File: config.mk
export PLATFORM = ihp-sg13g2
export DESIGN_NAME = truth_table_extractor_flat
export DESIGN_NICKNAME = d
export VERILOG_FILES = /design/src/rtl/tt_pkg.sv /design/src/rtl/truth_table_extractor_if.sv /design/src/rtl/tt_settle_timer.sv /design/src/rtl/truth_table_extractor.sv /design/src/flat_wrapper.sv
export SDC_FILE = /design/constraint.sdc
export NUM_CORES = 1
export LEC_CHECK = 0
export BUFFER_PORTS_ARGS = -buffer_cell sg13g2_buf_2
export CAP_MARGIN = 20
export CORE_MARGIN = 24
export CORE_UTILIZATION = 40
export DETAILED_ROUTE_END_ITERATION = 8
export PLACE_DENSITY_LB_ADDON = 0.25
export SLEW_MARGIN = 20
export SYNTH_ARGS = -nofsm -noshare
export SYNTH_HDL_FRONTEND = slang
export SYNTH_SLANG_ARGS = --single-unit
File: constraint.sdc
create_clock -name clk -period 1.31 [get_ports clk]
set_clock_uncertainty 0.2 [all_clocks]
set_input_delay 0.0655 -clock clk [delete_from_list [all_inputs] [get_ports clk]]
set_output_delay 0.0655 -clock clk [all_outputs]
set_load 0.01 [all_outputs]
File: src/rtl/tt_pkg.sv
// Shared types and sizing for the truth-table extractor: a 3-input gate has
// 8 rows, and each row contributes one bit to an 8-bit code.
package tt_pkg;
  localparam int N_INPUTS = 3;
  localparam int N_ROWS   = 8;
  localparam int CODE_W   = 8;

  typedef enum logic [1:0] {TT_IDLE, TT_SWEEP, TT_DONE} tt_state_t;
  typedef logic [N_INPUTS-1:0] tt_row_t;
  typedef logic [CODE_W-1:0]   tt_code_t;

  localparam tt_row_t LAST_ROW = tt_row_t'(N_ROWS - 1);
endpackage

File: src/rtl/truth_table_extractor_if.sv
// Control/result bundle between the harness and the extractor.
// The compare ports exist only when TT_EXTRACT_COMPARE_EN is defined.
interface truth_table_extractor_if;
  import tt_pkg::*;

  logic     start;
  logic     abort;
  logic     busy;
  logic     done;
  tt_code_t code;
  logic     code_valid;
`ifdef TT_EXTRACT_COMPARE_EN
  tt_code_t expected_code;
  logic     match;

  modport master (output start, abort, expected_code,
                  input  busy, done, code, code_valid, match);
  modport slave  (input  start, abort, expected_code,
                  output busy, done, code, code_valid, match);
`else
  modport master (output start, abort,
                  input  busy, done, code, code_valid);
  modport slave  (input  start, abort,
                  output busy, done, code, code_valid);
`endif
endinterface

File: src/rtl/tt_settle_timer.sv
// Per-row hold counter: counts 0..SETTLE_CYCLES while enabled and strobes tc
// on the terminal count, wrapping to 0 on the same edge.
module tt_settle_timer #(
  parameter int unsigned SETTLE_CYCLES = 4
) (
  input  logic       clk,
  input  logic       rst_n,
  input  logic       load,
  input  logic       en,
  output logic [7:0] cnt,
  output logic       tc
);
  localparam logic [7:0] TC_VAL = 8'(SETTLE_CYCLES);

  assign tc = en && (cnt == TC_VAL);

  // NOTE: state registers use non-blocking assignments so every flop
  // samples pre-edge values regardless of evaluation order.
  always_ff @(posedge clk or negedge rst_n) begin
    if (!rst_n) begin
      cnt <= '0;
    end else if (load) begin
      cnt <= '0;
    end else if (en) begin
      cnt <= tc ? 8'd0 : cnt + 8'd1;
    end
  end
endmodule

File: src/rtl/truth_table_extractor.sv
// Sweeps the 8 input rows of a 3-input gate, samples its output after each
// settle interval and assembles the truth-table code (MSB = row 3'b000).
// Optional compare against a reference code: TT_EXTRACT_COMPARE_EN.
module truth_table_extractor
  import tt_pkg::*;
#(
  parameter int unsigned SETTLE_CYCLES = 4
) (
  input  logic                   clk,
  input  logic                   rst_n,
  truth_table_extractor_if.slave ctrl,
  output tt_row_t                stim,
  input  logic                   dut_out
);
  tt_state_t  state;
  tt_row_t    row;
  logic       accept;
  logic       timer_load;
  logic       timer_en;
  logic       sample;
  logic [7:0] unused_settle_cnt;  // count kept visible for probing only

  // abort outranks start in IDLE
  assign accept     = (state == TT_IDLE) && ctrl.start && !ctrl.abort;
  assign timer_en   = (state == TT_SWEEP);
  assign timer_load = accept || (timer_en && ctrl.abort);

  tt_settle_timer #(
    .SETTLE_CYCLES (SETTLE_CYCLES)
  ) u_timer (
    .clk   (clk),
    .rst_n (rst_n),
    .load  (timer_load),
    .en    (timer_en),
    .cnt   (unused_settle_cnt),
    .tc    (sample)
  );

`ifdef TT_EXTRACT_COMPARE_EN
  tt_code_t final_code;
  // the row-7 bit lands in code on the same edge that match is registered
  assign final_code = {ctrl.code[CODE_W-1:1], dut_out};
`endif

  always_ff @(posedge clk or negedge rst_n) begin
    if (!rst_n) begin
      state           <= TT_IDLE;
      row             <= '0;
      stim            <= '0;
      ctrl.busy       <= 1'b0;
      ctrl.done       <= 1'b0;
      ctrl.code       <= '0;
      ctrl.code_valid <= 1'b0;
`ifdef TT_EXTRACT_COMPARE_EN
      ctrl.match      <= 1'b0;
`endif
    end else begin
      ctrl.done <= 1'b0;
      unique case (state)
        TT_IDLE: begin
          if (accept) begin
            state           <= TT_SWEEP;
            row             <= '0;
            stim            <= '0;
            ctrl.busy       <= 1'b1;
            ctrl.code       <= '0;
            ctrl.code_valid <= 1'b0;
`ifdef TT_EXTRACT_COMPARE_EN
            ctrl.match      <= 1'b0;
`endif
          end
        end
        TT_SWEEP: begin
          if (ctrl.abort) begin
            // partial code stays visible but is flagged invalid
            state           <= TT_IDLE;
            row             <= '0;
            stim            <= '0;
            ctrl.busy       <= 1'b0;
            ctrl.code_valid <= 1'b0;
`ifdef TT_EXTRACT_COMPARE_EN
            ctrl.match      <= 1'b0;
`endif
          end else if (sample) begin
            ctrl.code[LAST_ROW - row] <= dut_out;
            if (row == LAST_ROW) begin
              state           <= TT_DONE;
              row             <= '0;
              stim            <= '0;
              ctrl.busy       <= 1'b0;
              ctrl.done       <= 1'b1;
              ctrl.code_valid <= 1'b1;
`ifdef TT_EXTRACT_COMPARE_EN
              ctrl.match      <= (final_code == ctrl.expected_code);
`endif
            end else begin
              row  <= row + 3'd1;
              stim <= row + 3'd1;
            end
          end
        end
        TT_DONE: state <= TT_IDLE;
        default: state <= TT_IDLE;
      endcase
    end
  end
endmodule

File: src/flat_wrapper.sv
// flat-port wrapper written by rule: the top's interface ports become plain ports
module truth_table_extractor_flat import tt_pkg::*;
#(
  parameter int unsigned SETTLE_CYCLES = 4
)
  (clk, rst_n, stim, dut_out, ctrl_start, ctrl_abort, ctrl_busy, ctrl_done, ctrl_code, ctrl_code_valid);
  truth_table_extractor_if ctrl_i ();
  input  logic clk;
  input  logic rst_n;
  output tt_row_t stim;
  input  logic dut_out;
  input wire logic [$bits(ctrl_i.start)-1:0] ctrl_start;
  input wire logic [$bits(ctrl_i.abort)-1:0] ctrl_abort;
  output wire logic [$bits(ctrl_i.busy)-1:0] ctrl_busy;
  output wire logic [$bits(ctrl_i.done)-1:0] ctrl_done;
  output wire logic [$bits(ctrl_i.code)-1:0] ctrl_code;
  output wire logic [$bits(ctrl_i.code_valid)-1:0] ctrl_code_valid;
  assign ctrl_i.start = ctrl_start;
  assign ctrl_i.abort = ctrl_abort;
  assign ctrl_busy = ctrl_i.busy;
  assign ctrl_done = ctrl_i.done;
  assign ctrl_code = ctrl_i.code;
  assign ctrl_code_valid = ctrl_i.code_valid;
  truth_table_extractor #(.SETTLE_CYCLES(SETTLE_CYCLES)) u_core (.clk(clk), .rst_n(rst_n), .ctrl(ctrl_i), .stim(stim), .dut_out(dut_out));
endmodule
==> key figures, run 1 <==
Timing
  – F_max: 778 MHz
  – Slew at the pin closest to its max-slew limit: 0.329 ns
  – RSZ-0062 raised after global routing: true
  – Hold slack: 0.0401 ns
  – Final setup viols: 0
  – Final Hold Vio Count: 0
  – Number of max-fanout violations in the final report: 0
  – Final min period: 1.29 ns
  – Tcrit/Tclk final: 0.981
  – Slew margin rel.: 0.869
  – Fin. max-slew vios: 0

Worst setup path
  – Worst Setup End Kind: flip-flop
  – Reg2Reg Capture Point: u_core.ctrl.code[2]$_DFFE_PN0P_
  – Slowest Stage Delay on Critical Path: 0.20 ns
  – Worst reg2reg startpoint: u_core.u_timer.cnt[0]$_DFFE_PN0P_
  – CP max stage cell: dfrbpq_2
  – Crit start category: flip-flop
  – CP Class: reg2reg
  – Crit-path max FO: 5
  – Worst r2r path cells: 5
  – Worst-path cell chain: nor4_2 -> and3_2 -> buf_8 -> nand4_1 -> mux2_1
  – Critical Path RT: 1.18 ns
  – Crit path arrival time: 1.16 ns
  – Reg-to-reg slack, setup: 0.02 ns

Floorplanning
  – Tapcells: 0
  – DIE WIDTH: 124 um
  – Initial Utilization: 0.424
  – Die H: 124 um
  – Num ports: 19
  – Row count: 19
  – Die ar.: 0.0154 mm2
  – CORE AREA: 0.00545 mm2

Synthesis
  – Post-synth top area cell: dfrbpq_1
  – Commonest cells post-synth: dfrbpq_1 (24), and2_1 (11), mux2_1 (11)
  – Most common flop cell mapped by yosys: dfrbpq_1
  – Compound-Gate Fraction of Synth Area: 0.0809
  – Mux share of post-synthesis cell area: 0.0865
  – Syn Area/Cell: 17.1 um2
  – Total of warnings raised by yosys: 1
  – Cell with the most instances after synthesis: dfrbpq_1
  – Sequential fraction of the synthesis area: 0.509
  – Synth top area cells: dfrbpq_1 (51%), mux2_1 (8.6%), and2_1 (4.3%), nand4_1 (3.8%), nand2_1 (3.1%)
  – Yosys reg bits: 24
  – Xor and xnor area share after synthesis: 0
  – Top-area cell type share of the netlist area: 0.509
  – Cell variety after synth: 26
  – Combinational family with the most area after synthesis: simple AND/OR/NAND/NOR gates
  – Synthesized instance count: 135
  – Mapped cell area: 0.00231 mm2
  – Mapped Nets: 140
  – Area share of and/or/nand/nor cells after synthesis: 0.291

CTS
  – CTS sink cnt: 24
  – Clk slew on worst S/H paths: 0.05 ns
  – Root buf cell: buf_4
  – Clock Path Buffers: 2
  – Skew-Pair Late Insertion Delay: 0.19 ns
  – Clock buffer count from CTS: 5
  – TritonCTS clock tree: done
  – H-tree depth: 2

Global routing
  – Initial antenna violation count: 0
  – First-pass GRT wire length: 6890 um
  – Total gr overflow: 0
  – GRT Util Overall: 0.0398
  – Largest net degree at the start of global routing: 9
  – Vias in the first global route: 1118

Route
  – 1st-iter DRT viols: 92
  – Post-DR vias/cell: 6.27
  – Metal2 wire length: 2490 um
  – Wirelength per Cell: 24.2 um
  – Metal3 wire length: 1830 um
  – DR WL Metal4: 98 um
  – Final WL: 4420 um
  – Vias: 1148
  – First-pass detailed-route iteration total: 4
  – DRC: 0
  – Antenna Nets Post-Route: 0

Power
  – Peak supply drop: 4.40 mV
  – Power per cell area: 575 mW/mm2
  – Sw Ratio: 0.190
  – Seq pwr share: 0.688
  – Comb pwr share: 0.127
  – Internal: 1.29 mW
  – Part of the power in the clock network: 0.185
  – Leakage: 181 nW
  – Net switching power: 0.302 mW
  – Design Power: 1.59 mW

Worst hold path
  – Hold path start: ctrl_abort
  – Worst Hold Class: in2reg
  – Hold depth: 4
  – Hold EP: u_core.ctrl.busy$_DFFE_PN0P_

Finish
  – Area growth, synth to finish: 19.8%
  – Nets: 190
  – Share of cells above drive strength 1: 0.186
  – Final Util: 0.508
  – Diodes inserted: 0

Status
  – Status: completed

Placed design
  – GP Congestion: 0.487
  – # port buffers: 18
  – Post-DP HPWL: 3350 um

Run
  – MaxCap Viol Count: 0
==> layer usage <==
metal,GRT usage,part of all wire,vias up
Metal1,-,-,596
Metal2,0.105,0.56,534
Metal3,0.0595,0.41,18
Metal4,0,0.022,0
Metal5,0,0,-
==> flip-flops by register name, indices dropped and copies added (netlist names) <==
| register | flops |
|---|---|
| u_core.ctrl.code | 8 |
| u_core.stim | 3 |
| u_core.ctrl.busy | 1 |
| u_core.ctrl.code_valid | 1 |
| u_core.ctrl.done | 1 |
| u_core.u_timer.cnt | 8 |
| u_core.state | 2 |
==> final cells by class <==
class,count,area (um2)
multi-input combinational,102,1070
sequential,24,1180
clock buffer,5,72.6
fill,317,2680
inverter,5,27.2
timing repair buffer,47,410
==> cell usage in the layout, fill, tap and decap left out, drive strengths merged, types with 5 or more instances in the layout <==
master	instances
inv	5
and2	11
dfrbpq	24
a21oi	5
nor2	10
mux2	11
nor2b	6
nand4	8
buf	50
nand2	10
nand3	6
nor3	7
o21ai	8
==> cell families after synthesis <==
family | after synthesis
flip-flops | 24
buffers and inverters | 9
AND/OR/NAND/NOR | 72
multiplexers | 11
AO/OA/AOI/OAI | 19
==> worst max-delay path by stage <==
| stage | startpoint | slack [ns] | endpoint | depth (start not counted) |
|---|---|---|---|---|
| after floorplan | u_core.u_timer.cnt[0]$_DFFE_PN0P_ | 0.10 | u_core.ctrl.code[3]$_DFFE_PN0P_ | 5 |
| after global placement | u_core.u_timer.cnt[0]$_DFFE_PN0P_ | 0.05 | u_core.ctrl.code[1]$_DFFE_PN0P_ | 5 |
| after detailed placement | u_core.u_timer.cnt[0]$_DFFE_PN0P_ | -0.03 | u_core.ctrl.code[2]$_DFFE_PN0P_ | 5 |
| after CTS | u_core.u_timer.cnt[1]$_DFFE_PN0P_ | 0.0008 | u_core.ctrl.code[2]$_DFFE_PN0P_ | 5 |
| after global routing | u_core.u_timer.cnt[0]$_DFFE_PN0P_ | -0.05 | u_core.ctrl.code[2]$_DFFE_PN0P_ | 5 |
| final | u_core.u_timer.cnt[0]$_DFFE_PN0P_ | 0.02 | u_core.ctrl.code[2]$_DFFE_PN0P_ | 5 |
==> timing repair <==
action | 4_1_cts | 5_1_grt
setup buffers | 1 | 8
hold buffers | 2 | 0
endpoints found under the hold margin | 11 | 0
gates resized for setup | 3 | 4
pin swaps | 2 | 3
endpoints found under the setup margin | 2 | 7
==> worst max-delay path: cells and delay by family (launching register included) <==
kind                   cells  cell delay, ns
flip-flops                 1            0.20
buffers and inverters      1            0.09
multiplexers               1            0.18
AND/OR/NAND/NOR            3            0.49
==> metrics by stage <==
| step | cell area (um2) | std cells | setup slack, ns | setup TNS (ns) |
|---|---|---|---|---|
| 2_1_floorplan | 2310 | 135 | 0.101 | 0 |
| 4_1_cts | 2690 | 175 | 0.000771 | 0 |
| 3_3_place_gp | 2560 | 167 | 0.0509 | 0 |
| 6_report | 2770 | 183 | 0.0243 | 0 |
| 3_5_place_dp | 2560 | 167 | -0.0331 | -0.0331 |
| 5_1_grt | 2770 | 183 | -0.0467 | -0.161 |
==> power by group through the flow <==
stage	Clock (mW)	Sequential [mW]	Combinational [mW]
floorplan	0	1.10	0.108
global placement	0	1.10	0.170
detailed placement	0	1.10	0.177
CTS	0.302	1.09	0.190
global route	0.330	1.10	0.225
finish	0.293	1.09	0.202
No activity file was read; power rests on OpenSTA's default activity.
==> run 2: changes to the inputs <==
CORE_MARGIN = 25   (was 24)
CORE_UTILIZATION = 38   (was 40)
==> key figures, run 2 (synthesized netlist as in run 1, its figures left out) <==
Placed design
  – Cell Area, Placed: 0.00254 mm2 (-0.85%)
  – Placed cells: 164 (-1.8%)
  – Post-DP HPWL: 3210 um (-4.1%)
  – GP Congestion: 0.503 (+3.2%)
  – # port buffers: 18 (unchanged)

Worst setup path
  – Worst reg2reg startpoint: u_core.u_timer.cnt[0]$_DFFE_PN0P_
  – Worst Setup End Kind: flip-flop
  – Worst r2r path cells: 5 (unchanged)
  – CP Class: reg2reg
  – Crit-path max FO: 8 (+3)
  – Crit start category: flip-flop
  – Reg2Reg Capture Point: u_core.ctrl.code[0]$_DFFE_PN0P_
  – Critical Path RT: 1.19 ns (about the same)
  – Crit path arrival time: 1.11 ns (-0.05 ns)
  – Reg-to-reg slack, setup: 0.07 ns (+0.05 ns)

Floorplanning
  – CORE AREA: 0.00584 mm2 (+7.3%)
  – Die H: 128 um (+3.2%)
  – Die ar.: 0.0164 mm2 (+6.5%)
  – DIE WIDTH: 128 um (+3.2%)
  – Initial Utilization: 0.395 (-0.0287)
  – Row count: 20 (+1)
  – Tapcells: 0 (unchanged)
  – Num ports: 19 (unchanged)

Global routing
  – GRT Util Overall: 0.0367 (-0.00308)
  – First-pass GRT wire length: 6800 um (-1.4%)
  – Vias in the first global route: 1115 (-0.27%)
  – Total gr overflow: 0 (unchanged)
  – Initial antenna violation count: 0 (unchanged)
  – Largest net degree at the start of global routing: 9 (unchanged)

Power
  – Leakage: 212 nW (+17%)
  – Sw Ratio: 0.187 (-0.00336)
  – Seq pwr share: 0.691 (+0.003)
  – Peak supply drop: 2.27 mV (-48%)
  – Internal: 1.27 mW (-1.1%)
  – Part of the power in the clock network: 0.188 (+0.003)
  – Net switching power: 0.293 mW (-3.3%)
  – Comb pwr share: 0.122 (-0.005)
  – Power per cell area: 590 mW/mm2 (+2.7%)

Route
  – 1st-iter DRT viols: 60 (-35%)
  – Metal2 wire length: 2210 um (-11%)
  – First-pass detailed-route iteration total: 4 (unchanged)
  – Metal3 wire length: 1790 um (-2.5%)
  – DR WL Metal4: 47 um (-52%)
  – Antenna Nets Post-Route: 0 (unchanged)
  – Wirelength per Cell: 23.5 um (-2.7%)
  – Post-DR vias/cell: 6.04 (-3.7%)
  – Final WL: 4050 um (-8.5%)
  – DRC: 0 (unchanged)
  – Top sig layer: Metal4
  – Vias: 1039 (-9.5%)

Worst hold path
  – Hold depth: 4 (unchanged)
  – Hold EP: u_core.ctrl.busy$_DFFE_PN0P_
  – Hold path start: ctrl_abort
  – Worst Hold Class: in2reg

Finish
  – Diodes inserted: 0 (unchanged)
  – Final Util: 0.454 (-0.0539)
  – Cell Count, Final, Fillers Out: 172 (-6.0%)
  – Share of cells above drive strength 1: 0.169 (-0.0172)
  – Post-route cell area: 0.00265 mm2 (-4.1%)
  – Most frequent cells in the layout: dfrbpq_1 (24), buf_2 (21), buf_1 (13)
  – Biggest regs: u_core.ctrl.code (8), u_core.u_timer.cnt (8), u_core.stim (3)
  – Nets: 179 (-5.8%)
  – Commonest non-fill, non-tap cell in the layout: dfrbpq_1
  – Area growth, synth to finish: 14.9%

CTS
  – Clock buffer count from CTS: 5 (unchanged)
  – Skew-Pair Late Insertion Delay: 0.19 ns (about the same)
  – H-tree depth: 2 (unchanged)
  – TritonCTS clock tree: done
  – CTS sink cnt: 24 (unchanged)
  – Root buf cell: buf_4
  – Clk slew on worst S/H paths: 0.05 ns (about the same)
  – Clock Path Buffers: 2 (unchanged)

Timing
  – RSZ-0062 raised after global routing: true
  – Final setup viols: 0 (unchanged)
  – Number of max-fanout violations in the final report: 0 (unchanged)
  – F_max: 809 MHz (+4.1%)
  – Slew at the pin closest to its max-slew limit: 0.305 ns (-0.0244 ns)
  – Final Hold Vio Count: 0 (unchanged)
  – Fin. max-slew vios: 0 (unchanged)
  – Tcrit/Tclk final: 0.943 (-0.0384)
  – Final min period: 1.24 ns (-0.0503 ns)
  – Slew margin rel.: 0.878 (+0.00974)

Status
  – Status: completed

Run
  – MaxCap Viol Count: 0 (unchanged)
## run 2: repair_timing
item | CTS | global route
hold buffers | 2 | 0
setup buffers | 0 | 1
hold endpoints to repair | 11 | 0
endpoints found under the setup margin | 0 | 3
resized for setup | 0 | 1
## run 2: worst max-delay path by stage
stage	startpoint	to	slack, ns
2_1_floorplan	u_core.u_timer.cnt[0]$_DFFE_PN0P_	u_core.ctrl.code[3]$_DFFE_PN0P_	0.10
3_3_place_gp	u_core.u_timer.cnt[4]$_DFFE_PN0P_	u_core.ctrl.code[0]$_DFFE_PN0P_	0.10
3_5_place_dp	u_core.u_timer.cnt[4]$_DFFE_PN0P_	u_core.ctrl.code[0]$_DFFE_PN0P_	0.08
4_1_cts	u_core.u_timer.cnt[4]$_DFFE_PN0P_	u_core.ctrl.code[0]$_DFFE_PN0P_	0.07
5_1_grt	u_core.state[0]$_DFFE_PN0P_	u_core.ctrl.code[6]$_DFFE_PN0P_	-0.002
6_report	u_core.u_timer.cnt[0]$_DFFE_PN0P_	u_core.ctrl.code[0]$_DFFE_PN0P_	0.07
## run 2: routing by layer
layer / up-vias / track usage
Metal4: 0 / 0
Metal1: 576 / -
Metal5: - / 0
Metal3: 8 / 0.0565
Metal2: 455 / 0.0947
## run 2: final cells by class
cell class | count | area (um2)
clock buffers | 5 | 72.6
multi-input cells | 102 | 1060
inverters | 5 | 27.2
fillers | 355 | 3190
flip-flops and latches | 24 | 1180
repair buffers | 36 | 318
## run 2: per-stage QoR
stage | hold slack (ns) | TNS (ns) | power (mW) | worst slack (ns)
floorplan | -0.0375 | 0 | 1.21 | 0.101
global placement | 0.0864 | 0 | 1.28 | 0.104
detailed placement | 0.0938 | 0 | 1.28 | 0.0816
CTS | 0.0172 | 0 | 1.57 | 0.0652
global route | 0.0384 | -0.00153 | 1.63 | -0.00153
finish | 0.0293 | 0 | 1.56 | 0.0746
## run 2: critical path, stage by stage (launching register included)
cell and delay, ns:
dfrbpq_1 0.20, nor4_2 0.16, and3_2 0.22, buf_2 0.12, a21oi_1 0.07, or3_1 0.15
## run 2: power groups by stage
stage / combinational [mW] / sequential, mW / clock (mW)
6_report: 0.190 / 1.08 / 0.294
3_3_place_gp: 0.185 / 1.09 / 0
3_5_place_dp: 0.188 / 1.09 / 0
5_1_grt: 0.214 / 1.08 / 0.332
4_1_cts: 0.192 / 1.08 / 0.301
2_1_floorplan: 0.108 / 1.10 / 0
